## src/rtl/uart_tx_fifo.sv

```systemverilog
// Byte FIFO feeding the UART controller's tx handshake: one single-cycle start
// pulse per frame, data held stable until the next launch, retry on a missed start.
module uart_tx_fifo #(
  parameter int DEPTH_LOG2   = 4,
  parameter int BUSY_TIMEOUT = 4
) (
  input  logic                  clk,
  input  logic                  rst,
  input  logic                  mpi_uart_en,
  input  logic                  fifo_clr,
  input  logic                  wr_en,
  input  logic [7:0]            wr_data,
  output logic                  full,
  output logic                  empty,
  output logic [DEPTH_LOG2:0]   fifo_level,
  output logic                  ovf_err,
  output logic                  tx_busy,
  output logic                  usr_start_tx,
  output logic [7:0]            usr_data_tx,
  input  logic                  usr_done_tx
);

  localparam int DEPTH = 1 << DEPTH_LOG2;
  localparam int TMO_W = $clog2(BUSY_TIMEOUT + 1);
  localparam logic [DEPTH_LOG2:0]   LEVEL_FULL = (DEPTH_LOG2 + 1)'(DEPTH);
  localparam logic [DEPTH_LOG2:0]   LEVEL_ONE  = (DEPTH_LOG2 + 1)'(1);
  localparam logic [DEPTH_LOG2-1:0] PTR_ONE    = (DEPTH_LOG2)'(1);
  localparam logic [TMO_W-1:0]      TMO_ONE    = (TMO_W)'(1);
  localparam logic [TMO_W-1:0]      TMO_LIMIT  = (TMO_W)'(BUSY_TIMEOUT);

  typedef enum logic [1:0] {
    S_IDLE,
    S_WAIT_BUSY,
    S_WAIT_DONE
  } state_t;

  logic [7:0]            mem_q [DEPTH];
  logic [DEPTH_LOG2-1:0] wr_ptr_q, wr_ptr_d;
  logic [DEPTH_LOG2-1:0] rd_ptr_q, rd_ptr_d;
  logic [DEPTH_LOG2:0]   level_q, level_d;
  logic                  ovf_q, ovf_d;
  state_t                state_q, state_d;
  logic                  start_q, start_d;
  logic [7:0]            data_q, data_d;
  logic [TMO_W-1:0]      tmo_q, tmo_d;
  logic                  flushed_q, flushed_d;

  logic full_w, empty_w;
  logic push, pop;

  assign full_w  = (level_q == LEVEL_FULL);
  assign empty_w = (level_q == '0);

  // A flush discards any coincident write, so it also suppresses the overflow flag.
  assign push = wr_en & ~full_w & ~fifo_clr;

  // Storage has no reset so it can map onto block RAM; pointers define validity.
  always_ff @(posedge clk) begin
    if (push) begin
      mem_q[wr_ptr_q] <= wr_data;
    end
  end

  always_comb begin
    state_d   = state_q;
    start_d   = 1'b0;
    data_d    = data_q;
    tmo_d     = tmo_q;
    flushed_d = flushed_q;
    pop       = 1'b0;

    // A flush during a frame lets the frame finish but forbids its pop.
    if (fifo_clr && (state_q != S_IDLE)) begin
      flushed_d = 1'b1;
    end

    case (state_q)
      S_IDLE: begin
        if (!empty_w && mpi_uart_en && usr_done_tx && !fifo_clr) begin
          start_d   = 1'b1;
          data_d    = mem_q[rd_ptr_q];
          tmo_d     = '0;
          flushed_d = 1'b0;
          state_d   = S_WAIT_BUSY;
        end
      end
      S_WAIT_BUSY: begin
        if (!usr_done_tx) begin
          state_d = S_WAIT_DONE;
        end else begin
          tmo_d = tmo_q + TMO_ONE;
          if (tmo_d == TMO_LIMIT) begin
            state_d = S_IDLE;
          end
        end
      end
      S_WAIT_DONE: begin
        if (usr_done_tx) begin
          pop     = ~flushed_q & ~fifo_clr;
          state_d = S_IDLE;
        end
      end
      default: begin
        state_d = S_IDLE;
      end
    endcase
  end

  always_comb begin
    wr_ptr_d = wr_ptr_q;
    rd_ptr_d = rd_ptr_q;
    level_d  = level_q;
    ovf_d    = ovf_q;
    if (fifo_clr) begin
      wr_ptr_d = '0;
      rd_ptr_d = '0;
      level_d  = '0;
      ovf_d    = 1'b0;
    end else begin
      if (push) begin
        wr_ptr_d = wr_ptr_q + PTR_ONE;
      end
      if (pop) begin
        rd_ptr_d = rd_ptr_q + PTR_ONE;
      end
      if (push && !pop) begin
        level_d = level_q + LEVEL_ONE;
      end else if (pop && !push) begin
        level_d = level_q - LEVEL_ONE;
      end
      if (wr_en && full_w) begin
        ovf_d = 1'b1;
      end
    end
  end

  always_ff @(posedge clk) begin
    if (rst) begin
      wr_ptr_q  <= '0;
      rd_ptr_q  <= '0;
      level_q   <= '0;
      ovf_q     <= 1'b0;
      state_q   <= S_IDLE;
      start_q   <= 1'b0;
      data_q    <= 8'h00;
      tmo_q     <= '0;
      flushed_q <= 1'b0;
    end else begin
      wr_ptr_q  <= wr_ptr_d;
      rd_ptr_q  <= rd_ptr_d;
      level_q   <= level_d;
      ovf_q     <= ovf_d;
      state_q   <= state_d;
      start_q   <= start_d;
      data_q    <= data_d;
      tmo_q     <= tmo_d;
      flushed_q <= flushed_d;
    end
  end

  assign full         = full_w;
  assign empty        = empty_w;
  assign fifo_level   = level_q;
  assign ovf_err      = ovf_q;
  assign tx_busy      = (state_q != S_IDLE);
  assign usr_start_tx = start_q;
  assign usr_data_tx  = data_q;

endmodule

```

## config.mk

```make
export PLATFORM = asap7
export DESIGN_NAME = uart_tx_fifo
export DESIGN_NICKNAME = d
export VERILOG_FILES = /design/src/rtl/uart_tx_fifo.sv
export SDC_FILE = /design/constraint.sdc
export NUM_CORES = 1
export LEC_CHECK = 0
export BUFFER_PORTS_ARGS = -buffer_cell BUFx4_ASAP7_75t_R
export CAP_MARGIN = 40
export CORE_AREA = 1 1 12.9 21.8
export CORNER = TC
export DETAILED_ROUTE_END_ITERATION = 16
export DIE_AREA = 0 0 13.9 22.8
export GPL_TIMING_DRIVEN = 1
export PLACE_DENSITY = 0.67
export SETUP_SLACK_MARGIN = 30.0
export SYNTH_ARGS = -nofsm -noshare
export SYNTH_HDL_FRONTEND = slang
export SYNTH_SLANG_ARGS = --single-unit
```

## constraint.sdc

```tcl
# times in ps, capacitances in fF
create_clock -name clk -period 430 [get_ports clk]
set_input_delay 21.5 -clock clk [delete_from_list [all_inputs] [get_ports clk]]
set_output_delay 21.5 -clock clk [all_outputs]
set_load 3 [all_outputs]
```

==> results of run 1 <==
[layer usage]
metal  part of all wire (%)  routed length [um]  vias to the layer above  GRT usage [%]
M6                        0                   0                        0              0
M3                       56                1191                      273          19.45
M4                      5.7                 122                       37          2.524
M1                        -                   -                     2883              -
M2                       37                 783                     3891          16.38
M5                      1.8                  39                        0          2.123
M7                        0                   0                        -              0
[logic make-up (layout without fill, tap and decap cells)]
logic type / count (synthesis) / count (layout) / synth area share (%)
adders and majority gates: 2 / 2 / 0.3782
AOI/OAI and AO/OA: 234 / 234 / 22.24
DFF: 157 / 157 / 42.41
buffers and inverters: 170 / 218 / 10.45
xor gates and xnor gates: 6 / 6 / 0.9049
and+or+nand+nor: 286 / 286 / 23.61
[registers in the layout, summed over array words and instances (netlist names)]
signal,cells
wr_ptr_q,4
mem_q,128
ovf_err,1
usr_start_tx,1
flushed_q,1
rd_ptr_q,4
tmo_q,3
fifo_level,5
state_q,2
usr_data_tx,8
[placed cells by master, fill, tap and decap left out, types with 2 or more instances in the layout]
cell / count
XNOR2x2: 5
AND4x1: 6
INVx2: 2
BUFx4: 32
BUFx6f: 3
AND2x4: 2
OR2x2: 3
INVx3: 2
AND2x2: 23
AND3x1: 21
OA21x2: 15
OA33x2: 6
AO32x1: 7
AO21x2: 14
NOR2x1: 121
AO21x1: 116
DFFHQNx1: 155
OA211x2: 68
AOI211x1: 3
NAND2x1: 82
OR5x1: 2
OR4x1: 6
BUFx10: 22
FAx1: 2
BUFx2: 38
BUFx3: 13
BUFx4f: 3
OR3x1: 17
INVx1: 103
[worst max-delay path, delay by kind of cell, from the launching register on]
kind / cells / cell delay [ps]
AO/OA/AOI/OAI: 2 / 45
XOR/XNOR: 1 / 34
adder cells (fa/ha/maj): 2 / 73
buffers and inverters: 2 / 39
flip-flops: 1 / 65
AND/OR/NAND/NOR: 4 / 119
[per-stage QoR]
| step | worst slack (ps) | util, % | hold WS [ps] | cells | power [uW] |
|---|---|---|---|---|---|
| CTS | 44.00 | 48.67 | 2.107 | 1052 | 964.9 |
| global route | 30.32 | 48.77 | 2.285 | 1055 | 983.6 |
| detailed placement | 47.39 | 45.46 | 48.69 | 987 | 565.9 |
| floorplan | 40.63 | - | 17.19 | 855 | 552.6 |
| global placement | 52.82 | 45.46 | 49.03 | 987 | 565.8 |
| finish | 48.01 | 48.77 | 6.536 | 1055 | 961.6 |
[power groups by stage]
stage	sequential, uW	clock (uW)	combinational (uW)
3_5_place_dp	489	0	76.5
6_report	476	403	82.4
2_1_floorplan	488	0	64.4
5_1_grt	477	420	86.9
3_3_place_gp	490	0	76.2
4_1_cts	477	407	81.8
[timing repair]
item / 4_1_cts / 5_1_grt
hold buffers: 33 / 1
setup buffers: 0 / 2
endpoints found under the hold margin: 135 / 1
endpoints found under the setup margin: 0 / 1
[worst paths after layout]
kind                       start              to  slack (ps)
hold / removal        wr_data[6]     mem_q[2][6]           7
setup reg to reg   fifo_level[2]   fifo_level[3]          48
hold reg to reg   usr_data_tx[0]  usr_data_tx[0]          65
setup / recovery   fifo_level[2]   fifo_level[3]          48
[Yosys cell counts]
cell type,n,area share (%)
AND4x2,1,0.11
AO211x2,1,0.22
NOR2x1,121,9.8
OR5x1,2,0.22
OAI21x1,1,0.11
AND3x1,21,1.7
OA211x2,68,7.3
AO21x2,14,1.3
AND4x1,6,0.57
INVx1,103,4.2
AOI211x1,3,0.49
OR3x1,17,1.4
OR4x1,6,0.57
BUFx3,4,0.32
NOR2x2,1,0.14
AND2x4,2,0.27
OAI22x1,1,0.14
AND2x2,23,1.9
AO21x1,116,9.4
FAx1,2,0.38
AO221x1,1,0.14
NAND2x1,82,6.6
BUFx6f,25,3.4
XNOR2x1,1,0.16
BUFx2,35,2.4
DFFHQNx1,157,42
AOI21x1,1,0.11
OA21x2,15,1.4
OA33x2,6,0.81
AO32x1,7,0.76
BUFx4f,1,0.11
XNOR2x2,5,0.74
OR4x2,1,0.11
OR2x2,3,0.24
INVx2,2,0.11
[layout make-up]
| type | instances | area share [%] |
|---|---|---|
| multi-input combinational | 528 | 42.99 |
| tap | 152 | 3.745 |
| sequential | 157 | 38.72 |
| clock buffer | 30 | 4.422 |
| inverter | 105 | 3.905 |
| clock inverter | 2 | 0.1232 |
| timing repair buffer | 81 | 6.098 |
==> results.md, run 1 <==
- DR DRC count: 0
- Total Die Area: 316.9 sq um
- Share of post-route cells with drive strength above 1: approximately 28%
- Setup crit end kind: flop
- Crit-path cells: AND4x2 -> AOI211x1 -> NAND2x1 -> INVx1 -> FAx1 -> FAx1 -> INVx1 -> AND3x1 -> AO21x1 -> XNOR2x2 -> AND2x2
- Global route overflow: 0
- # diodes: 0
- Final setup viols: 0
- Die height: 22.80 um
- RSZ-0062 raised after global routing: no
- CP Data Arrival Time: about 460 ps
- Highest Clock Rate: 2.618 GHz
- Max-Cap Viols: 0
- Area after DPL: 110.3 sq um
- Slowest cell on crit path: DFFHQNx1
- Gate Count Post-Synth: 855
- Yosys reg bits: 157
- Post-DP HPWL: 1405 um
- Final wirelength: 2137 um
- Hold Fails Final Rpt: 0
- Post-route cell area: 118.4 sq um
- Drt pass-1 iters: 3
- Switching power: 208.4 uW
- Hold path cells: 4
- Post-Syn Area per Cell: 0.1263 sq um
- 1st-iter DRT viols: 140
- Num CTS Buffers: 17
- Internal Power: approximately 750 uW
- Via count: 7,084
- Yosys cell types: 35
- Largest net degree at the start of global routing: roughly 50
- Leak: 0.1139 uW
- Vias/cell: 6.715
- Register area share after synthesis: 42.41%
- RePlAce Congestion: 0.5293
- Fin nets: 906
- Clock Path Buffers: 2
- Slowest cell delay on critical path: 65 ps
- Hold Path Class: input port to flop
- # rows: 76
- Fin crit period: ~380 ps
- Launching element type of the critical path: flop
- Post-DRT Antenna Nets: 0
- Clk pin slew, worst setup/hold paths: 15 ps
- H-tree Lvls: 4
- Max VDD drop: 0.003028 V
- Port bufs: 31
- Worst Skew: 7.167 ps
- Slew Viols, Final: 0
- WP data required: 510 ps
- Die W: 13.90 um
- Starting density of the core: 44.48%
- Max transition margin: 45.68%
- Kind of critical path: flop to flop
- Worst-Skew Late Latency: 87 ps
- Core area: 242.7 sq um
- Top Ports: 32
- Status: finished, final reports clean
- Multi-input logic area: between 50 and 60 sq um
- Mapped Nets: 871
- Seq. cell area: ~46 sq um
- Post-CTS Resized: 0
- Wirelength per Cell: 2.026 um
- Mapped cell area: 108.0 sq um
- Reg power frac: 49.5%
- Combinational power share: 8.6%
- YS warnings: 1
- Period Utilization, post-route: about nine tenths
- Sum of negative setup slack: 0 ps
- Actual slew at the worst max-slew pin: between 150 and 200 ps
- Layout area overhead: 9.643%
- Pwr per Cell Area: 8124 mW/mm^2
- Root buffer cell: BUFx4
- Crit Path Max Fanout: 4
- Clock sinks: 157
- Vias in the first global route: 6,656
- R2r worst-path depth: 11
- Number of fill cells in the layout: 1,241
- Gr usage total: under 10%
- Global-route wire length before repair: about 3300 um
- Sw frac: 21.67%
- Clock network power share: a little over two fifths
- TritonCTS clock tree: done
Note: power is estimated with default switching activity, not from simulation.
==> run 2, diff against run 1 <==
--- a/config.mk
+++ b/config.mk
@@ -5,14 +5,15 @@
 export SDC_FILE = /design/constraint.sdc
 export NUM_CORES = 1
 export LEC_CHECK = 0
+export ABC_AREA = 1
 export BUFFER_PORTS_ARGS = -buffer_cell BUFx4_ASAP7_75t_R
 export CAP_MARGIN = 40
-export CORE_AREA = 1 1 12.9 21.8
+export CORE_AREA = 1 1 14 23.9
 export CORNER = TC
 export DETAILED_ROUTE_END_ITERATION = 16
-export DIE_AREA = 0 0 13.9 22.8
+export DIE_AREA = 0 0 15 24.9
 export GPL_TIMING_DRIVEN = 1
-export PLACE_DENSITY = 0.67
+export PLACE_DENSITY = 0.66
 export SETUP_SLACK_MARGIN = 30.0
 export SYNTH_ARGS = -nofsm -noshare
 export SYNTH_HDL_FRONTEND = slang
==> run 2 against run 1 <==
Effect of this change: final cell count grew 22%; largest power group is now the clock network; largest cell class unchanged; sequential share of layout area shrank 6.7 points; worst hold slack gained 0.41 ps; register-to-register slack gained 7 ps; critical endpoint unchanged; clock power grew 28%.
==> results.md, run 2 <==
- Status: finished, final reports clean (unchanged)
- Hold-fix buffers, CTS: 16 (was 33)
- DR WL M4: 144 um (was 122 um)
- Hold path cells: 4 (unchanged)
- Mapped cell area: 130.2 sq um (was 108.0 sq um)
- Post-CTS Setup Inserts: 0 (unchanged)
- Vias in the first global route: 7,779 (was 6,656)
- Mapped Nets: 1,093 (was 871)
- Share of post-route cells with drive strength above 1: 16.40% (was 28.46%)
- Post-Syn Area per Cell: 0.1209 sq um (was 0.1263 sq um)
- Kind of critical path: flop to flop (unchanged)
- Yosys cell types: 29 (was 35)
- Hold Path Class: input port to flop (unchanged)
- Count leader, synth: NOR2x1 (was DFFHQNx1)
- Gr usage total: 9.185% (was 8.417%)
- Post-route cell area: 143.2 sq um (was 118.4 sq um)
- Seq. cell area: 45.80 sq um (was 45.82 sq um)
- Most frequent cells in the layout: 213 x NOR2x1, 158 x INVx1, 156 x DFFHQNx1 (was 155 x DFFHQNx1, 121 x NOR2x1, 116 x AO21x1)
- Post-DP HPWL: 1933 um (was 1405 um)
- Max reg flops: 128 (unchanged)
- RSZ-0062 raised after global routing: no (unchanged)
- Crit Path Max Fanout: 8 (was 4)
- Post-CTS Resized: 0 (unchanged)
- Actual slew at the worst max-slew pin: 210.6 ps (was 173.8 ps)
- Largest Register: mem_q (unchanged)
- Yosys top cell by area: DFFHQNx1 (unchanged)
- Reg power frac: 43.2% (was 49.5%)
- Via count: 8,248 (was 7,084)
- Worst Skew: 6.942 ps (was 7.167 ps)
- Top cell type's share of synthesized area: 35.16% (was 42.41%)
- Highest Clock Rate: 2.667 GHz (was 2.618 GHz)
- TritonCTS clock tree: done (unchanged)
- Slowest cell delay on critical path: 69 ps (was 65 ps)
- Slowest cell on crit path: DFFHQNx1 (unchanged)
- Clock sinks: 157 (unchanged)
- Worst-Skew Late Latency: 80 ps (was 87 ps)
- Multi-input logic area: 71.69 sq um (was 50.88 sq um)
- Hold EP: state_q[1] (was mem_q[2][6])
- Vias/cell: 6.424 (was 6.715)
- M3 routed WL: 1607 um (was 1191 um)
- Max VDD drop: 0.003688 V (was 0.003028 V)
- Setup crit end kind: flop (unchanged)
- Port bufs: 31 (unchanged)
- Pwr per Cell Area: 7519 mW/mm^2 (was 8124 mW/mm^2)
- Max-Cap Viols: 0 (unchanged)
- Synth cell count leaders: 213 x NOR2x1, 159 x INVx1, 157 x DFFHQNx1, 152 x AOI21x1, 132 x NAND2x1 (was 157 x DFFHQNx1, 121 x NOR2x1, 116 x AO21x1, 103 x INVx1, 82 x NAND2x1)
- Slew Viols, Final: 0 (unchanged)
- Launching element type of the critical path: flop (unchanged)
- Switching power: 252.2 uW (was 208.4 uW)
- Yosys reg bits: 157 (unchanged)
- YS warnings: 1 (unchanged)
- R2r worst-path depth: 11 (unchanged)
- 1st-iter DRT viols: 141 (was 140)
- DR DRC count: 0 (unchanged)
- Final setup viols: 0 (unchanged)
- Internal Power: 824.1 uW (was 753.0 uW)
- RePlAce Congestion: 0.5637 (was 0.5293)
- Final wirelength: 2704 um (was 2137 um)
- Top Ports: 32 (unchanged)
- Clock network power share: 48.0% (was 41.9%)
- Sw frac: 23.43% (was 21.67%)
- Die W: 15 um (was 13.90 um)
- H-tree Lvls: 4 (unchanged)
- Top cells by area, synth: DFFHQNx1 35%, NOR2x1 14%, AOI21x1 14%, NAND2x1 8.9%, OAI21x1 6.4% (was DFFHQNx1 42%, NOR2x1 9.8%, AO21x1 9.4%, OA211x2 7.3%, NAND2x1 6.6%)
- Leak: 0.1354 uW (was 0.1139 uW)
- Post-DRT Antenna Nets: 0 (unchanged)
- Sum of negative setup slack: 0 ps (unchanged)
- Period Utilization, post-route: 87.19% (was 88.83%)
- Crit-path cells: NAND2x1 -> NOR2x2 -> AOI21x1 -> NAND2x2 -> INVx1 -> FAx1 -> FAx1 -> XNOR2x2 -> NOR2x1 -> AOI21x1 -> AOI21x1 (was AND4x2 -> AOI211x1 -> NAND2x1 -> INVx1 -> FAx1 -> FAx1 -> INVx1 -> AND3x1 -> AO21x1 -> XNOR2x2 -> AND2x2)
- Commonest non-fill, non-tap cell in the layout: NOR2x1 (was DFFHQNx1)
- Clock Path Buffers: 2 (unchanged)
- Largest net degree at the start of global routing: 45 (was 51)
- Area after DPL: 134.9 sq um (was 110.3 sq um)
- Global-route wire length before repair: 4193 um (was 3336 um)
- Wl on M2: 903 um (was 783 um)
- Num CTS Buffers: 17 (unchanged)
- Top FF cell, synth: DFFHQNx1 (unchanged)
- # rows: 84 (was 76)
- Fin nets: 1,119 (was 906)
- Core area: 293.9 sq um (was 242.7 sq um)
- Crit Reg-Reg Endpoint: fifo_level[3] (unchanged)
- Total Die Area: 373.5 sq um (was 316.9 sq um)
- Wirelength per Cell: 2.106 um (was 2.026 um)
- WP data required: 492 ps (was 510 ps)
- Worst reg-to-reg setup slack: 55 ps (was 48 ps)
- Register area share after synthesis: 35.16% (was 42.41%)
- Root buffer cell: BUFx8 (was BUFx4)
- Number of fill cells in the layout: 1,518 (was 1,241)
- Starting density of the core: 44.30% (was 44.48%)
- Max transition margin: 34.19% (was 45.68%)
- CP Data Arrival Time: 437 ps (was 462 ps)
- Hold Path Origin: usr_done_tx (was wr_data[6])
- Fin crit period: 374.9 ps (was 382.0 ps)
- Hold Fails Final Rpt: 0 (unchanged)
- Die height: 24.90 um (was 22.80 um)
- Gate Count Post-Synth: 1,077 (was 855)
- Layout area overhead: 9.943% (was 9.643%)
- Combinational power share: 8.8% (was 8.6%)
- Drt pass-1 iters: 3 (unchanged)
- Global route overflow: 0 (unchanged)
- CP dominant cell by count: AOI21x1
- Critical R2R Launch: fifo_level[0] (was fifo_level[2])
- Asr flop ratio synth: 0% (unchanged)
- # diodes: 0 (unchanged)
- Clk pin slew, worst setup/hold paths: 13 ps (was 15 ps)
[run 2: cell types whose count changed in the layout (fill, tap and decap cells not counted), moves of 15 or more]
cell,change
OA211x2,-66
INVx1,+55
BUFx10,-16
AO21x1,-101
NOR2x1,+92
OA21x2,+17
BUFx16f,+16
BUFx2,-19
AND3x1,-15
OAI21x1,+70
NAND2x1,+50
AOI21x1,+151
NAND2x2,+17
[run 2: cell families after synthesis]
kind of cell	count (synthesis)	share of synthesized area, %
AOI/OAI and AO/OA	279	24.48
xor gates and xnor gates	4	0.4927
adders and majority gates	2	0.3135
buffers and inverters	220	9.786
DFF	157	35.16
and+or+nand+nor	415	29.77
[run 2: worst max-delay path by stage]
stage,startpoint,end,slack (ps),depth (start not counted)
4_1_cts,state_q[0],fifo_level[3],56,11
6_report,fifo_level[0],fifo_level[3],55,11
2_1_floorplan,fifo_level[0],fifo_level[3],34,11
5_1_grt,fifo_level[0],fifo_level[3],40,11
3_5_place_dp,state_q[0],fifo_level[3],54,11
3_3_place_gp,state_q[0],fifo_level[3],60,11
[run 2: power groups by stage]
| stage | Combinational [uW] | Clock [uW] | Sequential, uW |
|---|---|---|---|
| final | 94.5 | 517 | 465 |
| after global routing | 99.7 | 535 | 465 |
| after CTS | 95.2 | 521 | 466 |
| after detailed placement | 92.7 | 0 | 477 |
| after global placement | 92.3 | 0 | 477 |
| after floorplan | 76.4 | 0 | 477 |
[run 2: metal layers]
| layer | vias up | part of all wire [%] | global-route usage [%] |
|---|---|---|---|
| M1 | 3385 | - | - |
| M2 | 4560 | 33 | 17.59 |
| M3 | 268 | 59 | 22.22 |
| M4 | 35 | 5.3 | 2.017 |
| M5 | 0 | 1.8 | 2.019 |
| M6 | 0 | 0 | 0 |
| M7 | - | 0 | 0 |
[run 2: final cells by class]
cell class	count	share of cell area, %
clock buffers	29	4.838
clock inverters	3	0.1528
inverters	160	4.909
multi-input cells	700	50.08
flip-flops and latches	157	31.99
well taps	168	3.422
repair buffers	67	4.614
[run 2: worst max-delay path, delay by kind of cell (launching register included)]
family,cells,cell delay (ps)
and+or+nand+nor,4,93
AOI/OAI and AO/OA,3,49
buffers and inverters,1,23
adders and majority gates,2,77
xor gates and xnor gates,1,45
DFF,1,69
[run 2: stage by stage]
stage	util [%]	hold slack (ps)	setup WS [ps]	instances	total power, uW
2_1_floorplan	-	27.67	34.38	1077	553.1
3_3_place_gp	45.88	46.66	59.62	1236	569.4
3_5_place_dp	45.88	47.02	53.99	1236	569.8
4_1_cts	48.71	2.832	55.98	1284	1082
5_1_grt	48.71	2.984	40.01	1284	1100
6_report	48.71	6.947	55.09	1284	1076
==> run 3, diff against run 2 <==
--- a/config.mk
+++ b/config.mk
@@ -12,7 +12,7 @@
 export CORNER = TC
 export DETAILED_ROUTE_END_ITERATION = 16
 export DIE_AREA = 0 0 15 24.9
-export GPL_TIMING_DRIVEN = 1
+export GPL_TIMING_DRIVEN = 0
 export PLACE_DENSITY = 0.66
 export SETUP_SLACK_MARGIN = 30.0
 export SYNTH_ARGS = -nofsm -noshare
==> run 3 against run 2 <==
Effect of this change: maximum frequency is 0.68% lower; global-route usage rose by 1.1 points; sequential share of layout area decreased by 0.88 points; register-to-register slack got worse by 3 ps; design area grew 2.8%; first-iteration DRC count decreased by 35%; count of clock-buffer cells in the layout shrank 1; critical path depth is the same.
==> results.md, run 3 (synthesis results as in run 2) <==
- Wl on M2: 1012 um (was 903 um)
- Actual slew at the worst max-slew pin: 114.2 ps (was 210.6 ps)
- Root buffer cell: BUFx8 (unchanged)
- Crit Path Max Fanout: 8 (unchanged)
- Highest Clock Rate: 2.649 GHz (was 2.667 GHz)
- Port bufs: 30 (was 31)
- Max-Cap Viols: 0 (unchanged)
- Worst-Skew Late Latency: 82 ps (was 80 ps)
- Post-DP HPWL: 2309 um (was 1933 um)
- Wirelength per Cell: 2.292 um (was 2.106 um)
- Commonest non-fill, non-tap cell in the layout: NOR2x1 (unchanged)
- Worst slack, placed: 4.437 ps (was 53.99 ps)
- # rows: 84 (unchanged)
- Starting density of the core: 44.30% (unchanged)
- Sum of negative setup slack: 0 ps (unchanged)
- H-tree Lvls: 4 (unchanged)
- Max VDD drop: 0.002328 V (was 0.003688 V)
- TritonCTS clock tree: done (unchanged)
- Final wirelength: 3051 um (was 2704 um)
- Slew Viols, Final: 0 (unchanged)
- CP Data Arrival Time: 438 ps (was 437 ps)
- Vias/cell: 6.521 (was 6.424)
- Setup crit end kind: flop (unchanged)
- Fin nets: 1,167 (was 1,119)
- Share of post-route cells with drive strength above 1: 19.69% (was 16.40%)
- M3 routed WL: 1828 um (was 1607 um)
- Most frequent cells in the layout: 213 x NOR2x1, 159 x INVx1, 157 x DFFHQNx1 (was 213 x NOR2x1, 158 x INVx1, 156 x DFFHQNx1)
- Fin crit period: 377.5 ps (was 374.9 ps)
- Worst Skew: 7.357 ps (was 6.942 ps)
- Status: finished, final reports clean (unchanged)
- Drt pass-1 iters: 4 (was 3)
- Num CTS Buffers: 17 (unchanged)
- RePlAce Congestion: 0.6168 (was 0.5637)
- Top Ports: 32 (unchanged)
- Final setup viols: 0 (unchanged)
- Max transition margin: 64.30% (was 34.19%)
- R2r worst-path depth: 11 (unchanged)
- Core area: 293.9 sq um (unchanged)
- WP data required: 491 ps (was 492 ps)
- DR DRC count: 0 (unchanged)
- Leak: 0.1424 uW (was 0.1354 uW)
- Global-route wire length before repair: 4580 um (was 4193 um)
- Total Die Area: 373.5 sq um (unchanged)
- Launching element type of the critical path: flop (unchanged)
- Clock Path Buffers: 2 (unchanged)
- Layout area overhead: 13.02% (was 9.943%)
- Clk pin slew, worst setup/hold paths: 13 ps (about the same)
- Post-route setup slack: 52.51 ps (was 55.09 ps)
- Hold Path Class: input port to flop (unchanged)
- Hold path cells: 4 (unchanged)
- Hold Fails Final Rpt: 0 (unchanged)
- Pwr per Cell Area: 7335 mW/mm^2 (was 7519 mW/mm^2)
- Global route overflow: 0 (unchanged)
- Vias in the first global route: 8,170 (was 7,779)
- Die height: 24.90 um (unchanged)
- Period Utilization, post-route: 87.79% (was 87.19%)
- RSZ-0062 raised after global routing: no (unchanged)
- 1st-iter DRT viols: 91 (was 141)
- Kind of critical path: flop to flop (unchanged)
- # diodes: 0 (unchanged)
- DR WL M4: 137 um (was 144 um)
- Die W: 15 um (unchanged)
- Post-DRT Antenna Nets: 0 (unchanged)
- Fin util: 50.07% (was 48.71%)
- Via count: 8,679 (was 8,248)
- Clock sinks: 157 (unchanged)
- Largest net degree at the start of global routing: 17 (was 45)
- Gr usage total: 10.27% (was 9.185%)
- Max reg flops: 128 (unchanged)
- Largest Register: mem_q (unchanged)
-- run 3: changes by cell type in the layout (fill, tap and decap cells not counted), sizes merged --
cell,before,now
BUF,96,143
-- run 3: metal layers --
layer  track usage, %  part of all wire, %
M5              2.667                  2.4
M3              25.42                   60
M2              18.71                   33
M6                  0                    0
M4              2.132                  4.5
M7                  0                    0
-- run 3: cell type report --
cell class / instances / area, sq um
clock inverters: 3 / 0.2187
well taps: 168 / 4.899
repair buffers: 55 / 4.899
inverters: 160 / 7.013
clock buffers: 28 / 6.809
flip-flops and latches: 157 / 45.78
fillers: 1610 / 146.8
plain buffers: 60 / 5.730
multi-input cells: 700 / 71.82
-- run 3: report_power, final --
| part | switching, uW | total, uW | internal (uW) |
|---|---|---|---|
| Sequential | 5.03 | 466 | 460 |
| Combinational | 66.6 | 102 | 35.2 |
| Clock | 185 | 512 | 327 |
| Total | 257 | 1080 | 823 |
-- run 3: stage by stage --
step,power [uW],hold WS (ps),std cells,area [sq um]
after global routing,1102,1.855,1331,147.2
after detailed placement,575.4,46.40,1275,138.2
final,1080,1.456,1331,147.2
after CTS,1085,0.6716,1331,147.0
after global placement,574.8,46.20,1275,138.2
after floorplan,553.1,27.67,1077,130.2
-- run 3: timing repair --
item	CTS	global route
endpoints found under the setup margin	2	1
hold buffers	24	0
pin swaps	1	0
hold endpoints to repair	55	0
gates resized for setup	0	1
setup buffers	1	0
-- run 3: worst paths after layout --
kind | from | slack, ps | to
worst min-delay path | wr_data[3] | 1 | mem_q[15][3]
worst min register to register | mem_q[15][5] | 64 | mem_q[15][5]
worst max-delay path | state_q[0] | 53 | fifo_level[3]
worst max register to register | state_q[0] | 53 | fifo_level[3]
-- run 3: worst max-delay path, cell delays in order, from the launching register on --
cell	delay, ps
DFFHQNx1	63
INVx1	22
NOR2x1	23
NAND3x2	32
NAND2x2	29
INVx1	21
FAx1	40
FAx1	39
XNOR2x2	45
NOR2x1	14
AOI21x1	13
AOI21x1	13
